## src/rtl/bcd2_pkg.sv

```systemverilog
// bcd2_pkg: shared types and constants for the bcd2 decode path (build option BCD2BIN_ERR_EN)
package bcd2_pkg;
  typedef enum logic [1:0] {IDLE, SHIFT, DONE} bcd2_state_e;
  localparam int BCD2BIN_NSHIFT = 7;
  localparam int BCD_DIGIT_MAX = 9;
  localparam int BCD2_W = 8;
  localparam int BIN2_W = 7;
endpackage

```

## src/rtl/bcd_digit_adj.sv

```systemverilog
// bcd_digit_adj: reverse double-dabble digit correction, subtract 3 from digits of 8 or more
module bcd_digit_adj (
  input  logic [3:0] in,
  output logic [3:0] out
);
  assign out = (in >= 4'd8) ? in - 4'd3 : in;
endmodule

```

## src/rtl/bcd2_to_bin.sv

```systemverilog
// bcd2_to_bin: iterative two-digit BCD to 7-bit binary converter; BCD2BIN_ERR_EN enables invalid-digit rejection
module bcd2_to_bin
  import bcd2_pkg::*;
(
  input  logic              clk,
  input  logic              reset,
  input  logic              start,
  input  logic [BCD2_W-1:0] bcd_in,
  output logic              busy,
  output logic              done,
  output logic [BIN2_W-1:0] bin_out,
  output logic              err
);
  localparam int WORK_W = BCD2_W + BIN2_W;
  bcd2_state_e       state_q, state_d;
  logic [WORK_W-1:0] work_q, work_d, shifted;
  logic [2:0]        cnt_q, cnt_d;
  logic              busy_q, busy_d, done_q, done_d, err_q, err_d;
  logic [BIN2_W-1:0] bin_q, bin_d;
  logic [3:0]        adj_t, adj_o;
  logic              accept, bad;
  assign shifted = work_q >> 1;
  bcd_digit_adj u_adj_tens (.in(shifted[WORK_W-1 -: 4]), .out(adj_t));
  bcd_digit_adj u_adj_ones (.in(shifted[BIN2_W +: 4]), .out(adj_o));
  // next-state: accept/reject requests, run one shift per cycle, publish result after the last one
  always_comb begin
    accept  = start && (state_q != SHIFT);
`ifdef BCD2BIN_ERR_EN
    bad     = accept && ((bcd_in[7:4] > 4'(BCD_DIGIT_MAX)) || (bcd_in[3:0] > 4'(BCD_DIGIT_MAX)));
`else
    bad     = 1'b0;
`endif
    state_d = state_q;
    work_d  = work_q;
    cnt_d   = cnt_q;
    busy_d  = busy_q;
    done_d  = 1'b0;
    bin_d   = bin_q;
    err_d   = 1'b0;
    if (bad) begin
      state_d = IDLE;
      err_d   = 1'b1;
    end else if (accept) begin
      state_d = SHIFT;
      work_d  = {bcd_in, {BIN2_W{1'b0}}};
      cnt_d   = 3'd0;
      busy_d  = 1'b1;
    end else if (state_q == SHIFT) begin
      work_d = {adj_t, adj_o, shifted[BIN2_W-1:0]};
      cnt_d  = cnt_q + 3'd1;
      if (cnt_q == 3'(BCD2BIN_NSHIFT - 1)) begin
        state_d = DONE;
        busy_d  = 1'b0;
        done_d  = 1'b1;
        bin_d   = shifted[BIN2_W-1:0];
      end
    end else begin
      state_d = IDLE;
    end
  end
  // state and registered outputs
  always_ff @(posedge clk) begin
    if (reset) begin
      state_q <= IDLE;
      work_q  <= '0;
      cnt_q   <= '0;
      busy_q  <= 1'b0;
      done_q  <= 1'b0;
      bin_q   <= '0;
      err_q   <= 1'b0;
    end else begin
      state_q <= state_d;
      work_q  <= work_d;
      cnt_q   <= cnt_d;
      busy_q  <= busy_d;
      done_q  <= done_d;
      bin_q   <= bin_d;
      err_q   <= err_d;
    end
  end
  assign busy    = busy_q;
  assign done    = done_q;
  assign bin_out = bin_q;
  assign err     = err_q;
endmodule

```

## config.mk

```make
export PLATFORM = ihp-sg13g2
export DESIGN_NAME = bcd2_to_bin
export DESIGN_NICKNAME = d
export VERILOG_FILES = /design/src/rtl/bcd2_pkg.sv /design/src/rtl/bcd_digit_adj.sv /design/src/rtl/bcd2_to_bin.sv
export SDC_FILE = /design/constraint.sdc
export NUM_CORES = 1
export LEC_CHECK = 0
export ABC_AREA = 1
export ABC_CLOCK_PERIOD_IN_PS = 1400
export BUFFER_PORTS_ARGS = -buffer_cell sg13g2_buf_2
export CORE_AREA = 18 18 81 84
export CTS_BUF_LIST = sg13g2_buf_8
export CTS_CLUSTER_DIAMETER = 120
export DETAILED_ROUTE_END_ITERATION = 10
export DIE_AREA = 0 0 99 102
export PLACE_DENSITY = 0.81
export RECOVER_POWER = 100
export SLEW_MARGIN = 0
export SYNTH_ARGS = -nofsm -noshare
export SYNTH_HDL_FRONTEND = slang
export SYNTH_SLANG_ARGS = --single-unit
```

## constraint.sdc

```tcl
create_clock -name clk -period 1.4 [get_ports clk]
set_input_delay 0.14 -clock clk [delete_from_list [all_inputs] [get_ports clk]]
set_output_delay 0.14 -clock clk [all_outputs]
set_load 0.005 [all_outputs]
```

# Word-level counts from Yosys, hierarchy flattened
# Index checks and enable logic that the tools add are counted.
[op_classes] reduce_logical=7 n_bitwise=2 addsub=3 n_eq_ne=4 n_mux=11 n_lt_le_gt_ge=2
[ops] cell="15-bit two-way mux" n=2
[ops] cell="4-bit two-way mux" n=2
[ops] cell="1-bit two-way mux" n=7
[ops] cell="3-bit by 4-bit >= comparator with 1-bit output (second input constant)" n=1
[ops] cell="4-bit >= comparator (second input constant)" n=1
[ops] cell="2-bit nonzero test" n=2
[ops] cell="3-bit by 2-bit subtractor with 4-bit output (second input constant)" n=1
[ops] cell="4-bit by 2-bit subtractor with 4-bit output (second input constant)" n=1
[ops] cell="3-bit by 1-bit adder with 3-bit output (second input constant)" n=1
[ops] cell="3-bit == test (second input constant)" n=1
[ops] cell="3-bit by 2-bit inequality test with 1-bit output (second input constant)" n=1
[ops] cell="3-bit AND reduction" n=1
[ops] cell="3-bit OR reduction" n=1
[ops] cell="2-bit by 1-bit == test with 1-bit output (second input constant)" n=1
[ops] cell="2-bit by 1-bit inequality test with 1-bit output (second input constant)" n=1
[ops] cell="1-bit inverter" n=2
[ops] cell="2-bit AND reduction" n=1
[ops] cell="2-bit OR reduction" n=1
[ops] cell="1-bit logical AND" n=1
[word_totals] output_inout_bits=10 regBits=29

# Logic depth before layout (Yosys ltp)
# Gate-level depths: netlist (run 1).
[depth] word_depth=4 ltp_mapped=6 ltp_nobuf=6

# By module
# From an unflattened synthesis (run 1), not the netlist that was laid out.
[unflattened] cells_unflattened=177 hier_area_um2=2676.2
[modules_own_cells] mod="bcd2_to_bin" cells_per_inst=155 instances=1 area_per_inst_um2=2465.8
[modules_own_cells] mod="bcd_digit_adj" cells_per_inst=11 instances=2 area_per_inst_um2=105.2

# Least setup slack after synthesis (run 1)
# Ideal clock, no wire load.
[synth_timing] path_kind="reg-to-reg" startpoint="register state_q[1]" endpoint="register cnt_q[2]" path_stages_with_launch=6 t_arrival_ns=0.614 path_slack_ns=0.663 required_time_ns=1.276 synth_period_minus_slack_ns=0.737 setup_ns=0.124 path_buffers=1 cell_sequence="dfrbpq_1 inv_2 nand2_2 buf_2 nor4_1 nor3_1"
[synth_via] elab_chain_cells=3 word_cells_on_any_way=4 cone_classes="2 x eq/ne; 2 x reduce/logical"
[synth_rtl] item="from (decl)" line_no="bcd2_to_bin.sv:15" rtl="bcd2_state_e state_q, state_d;"
[synth_rtl] item="from (signal assigned)" line_no="bcd2_to_bin.sv:72" rtl="state_q <= state_d;"
[synth_rtl] item="2-bit by 1-bit inequality test with 1-bit output" line_no="bcd2_to_bin.sv:27" rtl="accept = start && (state_q != SHIFT);"
[synth_rtl] item="1-bit logical AND" line_no="bcd2_to_bin.sv:27"
[synth_rtl] item="2-bit OR reduction (no source line)"
[synth_rtl] item="to (signal assigned)" line_no="bcd2_to_bin.sv:74" rtl="cnt_q <= cnt_d;"
[synth_rtl] item="to (decl)" line_no="bcd2_to_bin.sv:17" rtl="logic [2:0] cnt_q, cnt_d;"
# Parallel ways exist; a longest one is shown, timed or not.
# A chain may end at the register's enable or synchronous reset.

# Final worst setup path (run 1)
[layout_timing] startpoint="register state_q[1]" endpoint="register cnt_q[1]"
# Same word-level chain as after synthesis.

==> metrics.md, run 1 <==
| Metric | Value |
|---|---|
| Crit Path Class | reg2reg |
| Max-fanout violation count | 0 |
| Tapcells | 0 |
| CTS buffer count | 5 |
| CP max FO | 8 |
| First-pass GRT wire length | 6.07 mm |
| Worst-Margin Slew | 0.284 ns |
| Gp weighted congestion | 0.450 |
| Core area | 4010 µm² |
| H-tree levels | 2 |
| Clock sink count | 28 |
| Tcrit/Tclk final | 80.0% |
| CTS tree | done |
| Worst path arrival time | 1.12 ns |
| Max IR drop VDD | 6050 µV |
| Final hold viol count | 0 |
| Outcome | completed |
| Die X | 99 µm |
| GRT Overall Usage | 5.48% |
| Worst-skew pair later-pin latency | 0.14 ns |
| CTS root buf | buf_8 |
| Initial antenna violation count | 0 |
| Area Growth Syn to Fin | 20.4% |
| Cell Area, Synth | 2290 µm² |
| Max_cap viols | 0 |
| Post-CTS sizing | 0 |
| # setup viols final | 0 |
| Detail Placement HPWL | 2.89 mm |
| DR iter-0 viols | 45 |
| Vias in the first global route | 1,021 |
| Synthesized flop and latch total | 28 |
| Remaining antenna violation count | 0 |
| Starting Density | 57.2% |
| Cts hold-fix bufs | 0 |
| Post-Syn Instances | 144 |
| Skew final | 0.00399 ns |
| Yosys Warn Count | 1 |
| Die area | 10,100 µm² |
| Post-CTS Setup Bufs | 0 |
| Vias/cell | 5.26 |
| Port bufs | 19 |
| Fmax | 0.893 GHz |
| Min Tclk post-route | 1.12 ns |
| Setup TNS | 0 ns |
| Placed Cells | 193 |
| Power Total | 1.65 mW |
| Num ports | 21 |
| Number of diodes | 0 |
| Vias after detailed routing | 1,041 |
| Fraction of layout cells with a size suffix above 1 | 9.09% |
| Site row count | 17 |
| LEAKAGE | 87.6 nW |
| Largest cells by area after synthesis | dfrbpq_1, nand2_1, a21oi_1 |
| Post-synthesis cell type count | 20 |
| Yosys top cell area share | 59.8% |
| Avg Inst Size Synth | 15.9 µm² |
| Final WL | 3.61 mm |
| Clock transition at path regs | 0.03 ns |
| CTS Buffer Depth | 2 |
| Layout net count | 211 |
| Worst Hold Class | in2reg |
| Seq/Total Area, Yosys | 59.8% |
| Slew Limit Fails | 0 |
| Critical Path Source Type | flop |
| Worst path required time | 1.40 ns |
| Slew Limit Headroom | 88.7% |
| Per-cell routed wire length | 18.2 µm |
| Drt drc | 0 |
| TritonRoute pass-1 iters | 4 |
| PwrDens | 596 nW/µm² |
| Crit. End Element | flop |
| Final core occ | 68.9% |
| Die Ht | 102 µm |
| Final std cells w/o fill | 198 |
| Pin count of the biggest net entering global routing | 9 |
| Total gr overflow | 0 |
| Dominant cell type by area after synthesis | dfrbpq_1 |
| Unrepaired setup endpoints after global routing | false |
## critical path, stage by stage, from the launching register on
cell and delay, ns:
dfrbpq_1 0.17, inv_2 0.03, nand2_1 0.16, nand2_1 0.20, nand2_1 0.11, buf_1 0.16, nor3_1 0.14
## sequential cells by signal, summed over array words and instances (netlist names)
name,cells
busy,1
work_q,14
state_q,2
done,1
bin_out,7
cnt_q,3
## power by group
group          total [mW]  switching [mW]  internal [mW]
Clock               0.441           0.177          0.264
Combinational      0.0812          0.0541         0.0270
Sequential           1.12          0.0118           1.11
Total                1.64           0.243           1.40
## cells in the mapped netlist (all sizes together)
master / instances
nand2: 33
dfrbpq: 28
inv: 23
a21oi: 17
o21ai: 15
nor2: 11
nor3: 4
nand3: 3
buf: 2
nor2b: 2
a22oi: 1
nand2b: 1
nor4: 1
tiehi: 1
tielo: 1
xnor2: 1
## worst paths after layout
path         cells after the start  slack [ns]                    start                       to
max                              6        0.28  state_q[1]$_SDFFE_PP0P_    cnt_q[1]$_SDFFE_PP0P_
min                              2        0.15                    reset  work_q[11]$_SDFFE_PP0P_
max reg2reg                      6        0.28  state_q[1]$_SDFFE_PP0P_    cnt_q[1]$_SDFFE_PP0P_
min reg2reg                      2        0.28        busy$_SDFFE_PP0P_        busy$_SDFFE_PP0P_
## cell type report
class                           instances  area [µm²]
Fill cell                             204        1250
Clock buffer                            5         118
Multi-Input combinational cell         89         740
Tie cell                               29         210
Timing Repair Buffer                   24         192
Inverter                               23         129
Sequential cell                        28        1370
## cells by family (layout without fill, tap and decap cells)
| kind of cell | Yosys count | after routing | synth area share (%) |
|---|---|---|---|
| AO/OA/AOI/OAI | 33 | 33 | 13.1 |
| AND/OR/NAND/NOR | 55 | 55 | 19.5 |
| other | 2 | 29 | 0.633 |
| buffers and inverters | 25 | 52 | 6.33 |
| XOR/XNOR | 1 | 1 | 0.633 |
| flip-flops | 28 | 28 | 59.8 |
## layer usage
layer	global-route usage, %	part of all wire [%]	vias up	wire length [µm]
Metal5	0	0	-	0
Metal4	0	2.5	0	91
Metal3	8.51	43	28	1550
Metal2	13.9	54	449	1960
Metal1	-	-	564	-
## stage by stage
| stage | worst slack [ns] | area, µm² | hold WS, ns |
|---|---|---|---|
| finish | 0.280 | 2760 | 0.151 |
| floorplan | 0.663 | 2490 | 0.193 |
| global route | 0.179 | 2760 | 0.163 |
| detailed placement | 0.445 | 2680 | 0.278 |
| CTS | 0.446 | 2800 | 0.157 |
| global placement | 0.517 | 2680 | 0.277 |
## cells in the final DEF, fill, tap and decap left out, drive strengths merged
cell type,Yosys,final
dfrbpq,28,28
nor3,4,4
tiehi,1,28
nand3,3,3
inv,23,23
a21oi,17,17
xnor2,1,1
a22oi,1,1
o21ai,15,15
nor2b,2,2
nor4,1,1
nand2,33,33
nand2b,1,1
buf,2,29
nor2,11,11
tielo,1,1
Note: power is estimated with default switching activity, not from simulation.
==> run 2, diff against run 1 <==
Settings changed: ABC_CLOCK_PERIOD_IN_PS 1400 to 1150, CORE_AREA 18 18 81 84 to default, CORE_UTILIZATION from default to 57, DIE_AREA 0 0 99 102 to default, PLACE_DENSITY 0.81 to 0.79.
Clock period 1.4 ns to 1.15 ns, I/O delays scaled along.
==> run 2 against run 1 <==
Worst setup slack got worse by 0.11 ns; critical path depth unchanged; sequential power rose by 22%; die area fell by 4.1%; core utilization is 3.7 points higher; non-clock buffer count unchanged; global-route usage up 0.22 points; clock-buffer cell count unchanged; total power rose by 21%; sequential share of layout area about the same; clock power rose by 20%.
==> metrics.md, run 2 (same netlist as run 1, synthesis figures left out) <==
| Metric | Value |
|---|---|
| Slew Limit Headroom | 87.3% (-1.4 points) |
| Worst path required time | 1.16 ns (-0.24 ns) |
| CP max-delay cell | dfrbpq_1 |
| Drt drc | 0 (unchanged) |
| Buf/Inv on CP | 2 (unchanged) |
| Vias in the first global route | 1,066 (+4.4%) |
| Worst-path cell chain | inv_1 > nand3_1 > nor2_1 > nand2_1 > buf_1 > o21ai_1 |
| Max_cap viols | 0 (unchanged) |
| Reg2reg start | cnt_q[0]$_SDFFE_PP0P_ |
| Detail Route Metal3 WL | 1.51 mm (-3.0%) |
| Starting Density | 60.3% (+3.1 points) |
| Max reg flops | 14 (unchanged) |
| Max-fanout violation count | 0 (unchanged) |
| Layout net count | 211 (unchanged) |
| Worst-Margin Slew | 0.318 ns (+0.0342 ns) |
| Final WL | 3.42 mm (-5.2%) |
| Remaining antenna violation count | 0 (unchanged) |
| Die X | 98.4 µm (-0.58%) |
| R2R Setup Slk | 0.17 ns (-0.11 ns) |
| Site row count | 16 (-1) |
| CTS tree | done |
| Per-cell routed wire length | 17.3 µm (-5.2%) |
| Vias/cell | 5.03 (-4.4%) |
| Outcome | completed |
| Die area | 9690 µm² (-4.1%) |
| GRT Overall Usage | 5.70% (+0.22 points) |
| Slew Limit Fails | 0 (unchanged) |
| Clock transition at path regs | 0.03 ns (about the same) |
| First-pass GRT wire length | 5.88 mm (-3.2%) |
| Setup TNS | 0 ns (unchanged) |
| Number of diodes | 0 (unchanged) |
| Area Growth Syn to Fin | 20.3% (about the same) |
| Wl on Metal2 | 1.79 mm (-8.9%) |
| Reg-to-reg endpoint | bin_out[6]$_SDFFE_PP0P_ |
| Final hold viol count | 0 (unchanged) |
| Crit. End Element | flop |
| Max IR drop VDD | 6000 µV (-0.86%) |
| Worst path arrival time | 0.98 ns (-0.14 ns) |
| Worst-skew pair later-pin latency | 0.14 ns (about the same) |
| Crit-path max cell delay | 0.17 ns (-0.03 ns) |
| Min-delay src | reset |
| Metal4 wire length | 124 µm (+36%) |
| Pin count of the biggest net entering global routing | 9 (unchanged) |
| Power Total | 1.99 mW (+21%) |
| Core area | 3800 µm² (-5.2%) |
| Most common cell after layout, fill and taps aside | nand2_1 |
| Min-Delay Endpoint | work_q[12]$_SDFFE_PP0P_ |
| # setup viols final | 0 (unchanged) |
| Vias after detailed routing | 995 (-4.4%) |
| Area after DPL | 2680 µm² (unchanged) |
| Worst Hold Class | in2reg |
| Total gr overflow | 0 (unchanged) |
| PwrDens | 722 nW/µm² (+21%) |
| Critical Path Source Type | flop |
| Fin area | 2760 µm² (about the same) |
| Hold-critical path depth | 2 (unchanged) |
| Cts hold-fix bufs | 0 (unchanged) |
| Worst Reg2Reg Path Length in Cells | 6 (unchanged) |
| Crit Path Class | reg2reg |
| DR iter-0 viols | 75 (+67%) |
| Num ports | 21 (unchanged) |
| Tapcells | 0 (unchanged) |
| Unrepaired setup endpoints after global routing | false |
| H-tree levels | 2 (unchanged) |
| Die Ht | 98.4 µm (-3.5%) |
| LEAKAGE | 75.3 nW (-14%) |
| Post-CTS sizing | 0 (unchanged) |
| Biggest register | work_q |
| Commonest cells after routing, fill and taps aside | nand2_1, dfrbpq_1, tiehi |
| Min Hold Slack | 0.128 ns (-0.0238 ns) |
| CTS root buf | buf_8 |
| Clock sink count | 28 (unchanged) |
| Final core occ | 72.6% (+3.7 points) |
| Initial antenna violation count | 0 (unchanged) |
| CTS buffer count | 5 (unchanged) |
| Gp weighted congestion | 0.471 (+4.8%) |
| TritonRoute pass-1 iters | 4 (unchanged) |
| Fraction of layout cells with a size suffix above 1 | 8.59% (-0.51 points) |
| Tcrit/Tclk final | 85.0% (+5.0 points) |
| Min Tclk post-route | 0.977 ns (-0.143 ns) |
| Skew final | 0.00253 ns (-0.00146 ns) |
| CTS Buffer Depth | 2 (unchanged) |
| Detail Placement HPWL | 2.73 mm (-5.6%) |
| Fmax | 1.02 GHz (+15%) |
| Top sig layer | Metal4 |
| Port bufs | 19 (unchanged) |
| CP max FO | 7 (-1) |
| Post-CTS Setup Bufs | 0 (unchanged) |
| Worst path top cell family by delay | simple AND/OR/NAND/NOR gates |
[run 2: cell types whose count changed in the layout (fill, tap and decap cells not counted)]
| cell | previous run | this run |
|---|---|---|
| inv_1 | 21 | 22 |
| inv_2 | 2 | 1 |
[run 2: layout make-up]
type / instances / area [µm²]
sequential: 28 / 1370
fill: 186 / 1040
multi-input combinational: 89 / 740
tie: 29 / 210
timing repair buffer: 24 / 192
inverter: 23 / 127
clock buffer: 5 / 118
[run 2: layer usage]
metal | global-route usage, % | up-vias
Metal4 | 0.156 | 0
Metal1 | - | 561
Metal2 | 14.5 | 415
Metal3 | 8.86 | 19
Metal5 | 0 | -
[run 2: how the worst max path moves through the flow]
stage	startpoint	to	slack [ns]	cells past startpoint
CTS	cnt_q[0]$_SDFFE_PP0P_	bin_out[6]$_SDFFE_PP0P_	0.21	6
finish	cnt_q[0]$_SDFFE_PP0P_	bin_out[6]$_SDFFE_PP0P_	0.17	6
detailed placement	cnt_q[0]$_SDFFE_PP0P_	bin_out[6]$_SDFFE_PP0P_	0.23	6
global placement	cnt_q[0]$_SDFFE_PP0P_	bin_out[0]$_SDFFE_PP0P_	0.30	6
floorplan	state_q[1]$_SDFFE_PP0P_	cnt_q[2]$_SDFFE_PP0P_	0.41	5
global route	cnt_q[0]$_SDFFE_PP0P_	bin_out[6]$_SDFFE_PP0P_	0.07	6
[run 2: metrics by stage]
stage	cells	setup slack [ns]
after floorplan	171	0.413
after global placement	193	0.298
after detailed placement	193	0.234
after CTS	198	0.208
after global routing	198	0.0699
final	198	0.173
[run 2: where the power goes]
| group | switching [mW] | internal (mW) |
|---|---|---|
| combinational | 0.0644 | 0.0332 |
| clock | 0.208 | 0.321 |
| sequential | 0.0134 | 1.35 |
==> run 3, diff against run 2 <==
Settings changed: ABC_CLOCK_PERIOD_IN_PS 1150 to 800, CORE_UTILIZATION 57 to 51, PLACE_DENSITY 0.79 to 0.74.
Clock period 1.15 ns to 0.8 ns, I/O delays scaled along.
==> run 3 against run 2 <==
The flow now finishes with violations (negative setup slack); clock power is 46% higher; final cell count rose by 11%; critical path depth up 2; flip-flop and latch count stayed put; sequential power is 44% higher; register-to-register slack lost 0.23 ns; combinational power up 140%; critical endpoint is now bin_out[3]$_SDFFE_PP0P_.
==> metrics.md, run 3 (same netlist as run 1, synthesis figures left out) <==
| Metric | Value |
|---|---|
| Commonest cells after routing, fill and taps aside | tiehi, dfrbpq_1, nand2_1 |
| Initial antenna violation count | 0 (unchanged) |
| Total gr overflow | 0 (unchanged) |
| CP max-delay cell | dfrbpq_2 |
| Clock sink count | 28 (unchanged) |
| LEAKAGE | 88.6 nW (+18%) |
| CTS buffer count | 5 (unchanged) |
| Detail Placement HPWL | 2.91 mm (+6.7%) |
| Most common cell after layout, fill and taps aside | tiehi |
| Cts hold-fix bufs | 0 (unchanged) |
| Min Tclk post-route | 0.858 ns (-0.119 ns) |
| Min Hold Slack | 0.107 ns (-0.0206 ns) |
| Site row count | 17 (+1) |
| Die Ht | 102 µm (+3.7%) |
| H-tree levels | 2 (unchanged) |
| Crit. End Element | flop |
| Vias/cell | 5.16 (+2.6%) |
| Crit Path Class | reg2reg |
| Fmax | 1.17 GHz (+14%) |
| CTS tree | done |
| Max reg flops | 14 (unchanged) |
| Worst path top cell family by delay | simple AND/OR/NAND/NOR gates |
| # fillers | 194 (+4.3%) |
| Pin count of the biggest net entering global routing | 9 (unchanged) |
| Max-fanout violation count | 0 (unchanged) |
| Final core occ | 74.1% (+1.5 points) |
| Reg2reg start | cnt_q[0]$_SDFFE_PP0P_ |
| Max IR drop VDD | 13,900 µV (+130%) |
| FF+latch area | 1380 µm² (+0.40%) |
| Tcrit/Tclk final | 107% (+22 points) |
| Outcome | complete, but fails checks |
| PwrDens | 934 nW/µm² (+29%) |
| Worst path required time | 0.82 ns (-0.34 ns) |
| Worst-Margin Slew | 0.169 ns (-0.149 ns) |
| Clock transition at path regs | 0.03 ns (about the same) |
| Area Growth Syn to Fin | 38.5% |
| Unrepaired setup endpoints after global routing | true |
| R2R Setup Slk | -0.06 ns (-0.23 ns) |
| Number of diodes | 0 (unchanged) |
| Layout net count | 232 (+10%) |
| Fraction of layout cells with a size suffix above 1 | 29.2% (+21 points) |
| Critical Path Source Type | flop |
| Final hold viol count | 0 (unchanged) |
| Slew Limit Fails | 0 (unchanged) |
| Remaining antenna violation count | 0 (unchanged) |
| CP max FO | 8 (+1) |
| Cell mode on critical path | nor2_2 |
| Die X | 102 µm (+3.7%) |
| Tapcells | 0 (unchanged) |
| CP Launch Point | cnt_q[0]$_SDFFE_PP0P_ |
| First-pass GRT wire length | 6.19 mm (+5.4%) |
| CTS root buf | buf_8 |
| Gp weighted congestion | 0.491 (+4.2%) |
| Min-delay src | reset |
| Setup slack after layout | -0.0577 ns (-0.231 ns) |
| Worst-path cell chain | inv_2 > nand3_1 > nor2_2 > buf_2 > nor2_2 > buf_8 > nand2_1 > o21ai_1 |
| Skew final | 0.00141 ns (-0.00111 ns) |
| Max_cap viols | 0 (unchanged) |
| Power Total | 2.97 mW (+49%) |
| Slew Limit Headroom | 93.2% (+5.9 points) |
| DR iter-0 viols | 79 (+5.3%) |
| CTS Buffer Depth | 2 (unchanged) |
| TritonRoute pass-1 iters | 4 (unchanged) |
| Worst-skew pair later-pin latency | 0.14 ns (about the same) |
| Drt drc | 0 (unchanged) |
| Per-cell routed wire length | 19.1 µm (+11%) |
| Failing checks | negative setup slack |
| Vias after detailed routing | 1,129 (+13%) |
| Crit-path max cell delay | 0.18 ns (about the same) |
| Vias in the first global route | 1,039 (-2.5%) |
| Biggest register | work_q |
| Num ports | 21 (unchanged) |
| Multi-input gate area | 853 µm² (+15%) |
| Final WL | 4.18 mm (+22%) |
| GRT Overall Usage | 5.49% (-0.21 points) |
| Buf/Inv on CP | 3 (+1) |
| DP Worst Slack | -0.0388 ns (-0.273 ns) |
| Core area | 4290 µm² (+13%) |
| Worst Hold Class | in2reg |
| Starting Density | 53.5% (-6.8 points) |
| # setup viols final | 19 (+19) |
| Die area | 10,400 µm² (+7.5%) |
| Worst path arrival time | 0.88 ns (-0.10 ns) |
| Port bufs | 19 (unchanged) |
[run 3: cell types whose count changed in the layout (fill, tap and decap cells not counted), moves of 5 or more]
cell     previous run  this run
a21oi_1            17         7
nand2_1            32        23
nand2_2             1        10
buf_8               5        11
inv_1              22        17
buf_1              14        20
a21oi_2             0        10
buf_2              10        18
[run 3: timing repair]
action	CTS	global route
setup buffers	6	12
gates resized for setup	4	38
pin swaps	1	10
setup endpoints to repair	11	27
[run 3: path summary, 6_finish.rpt]
path / end / cells past startpoint
worst max-delay path: bin_out[3]$_SDFFE_PP0P_ / 8
worst min register to register: bin_out[6]$_SDFFE_PP0P_ / 2
worst min-delay path: work_q[12]$_SDFFE_PP0P_ / 2
worst max register to register: bin_out[3]$_SDFFE_PP0P_ / 8
[run 3: stage by stage]
step / setup TNS [ns] / instance area, µm² / cells
after detailed placement: -0.0912 / 2740 / 197
after CTS: -0.150 / 2920 / 208
after floorplan: 0 / 2490 / 171
after global routing: -1.70 / 3180 / 219
final: -0.512 / 3180 / 219
after global placement: 0 / 2740 / 197
[run 3: area by class of cell]
type,instances,area share (%)
Sequential cell,28,43.3
Inverter,23,4.85
Timing Repair Buffer,45,14.6
Tie cell,29,6.62
Clock buffer,5,3.71
Multi-Input combinational cell,89,26.8
[run 3: routing by layer]
metal	wire, µm	vias up	part of all wire (%)	GRT usage, %
Metal3	1560	25	37	7.30
Metal1	-	602	-	-
Metal2	2490	502	60	15.9
Metal4	127	0	3.0	0
Metal5	0	-	0	0
[run 3: where the power goes]
group	internal [mW]	total (mW)	switching (mW)
Clock	0.461	0.769	0.307
Combinational	0.103	0.231	0.128
Sequential	1.95	1.97	0.0221
Total	2.51	2.97	0.457
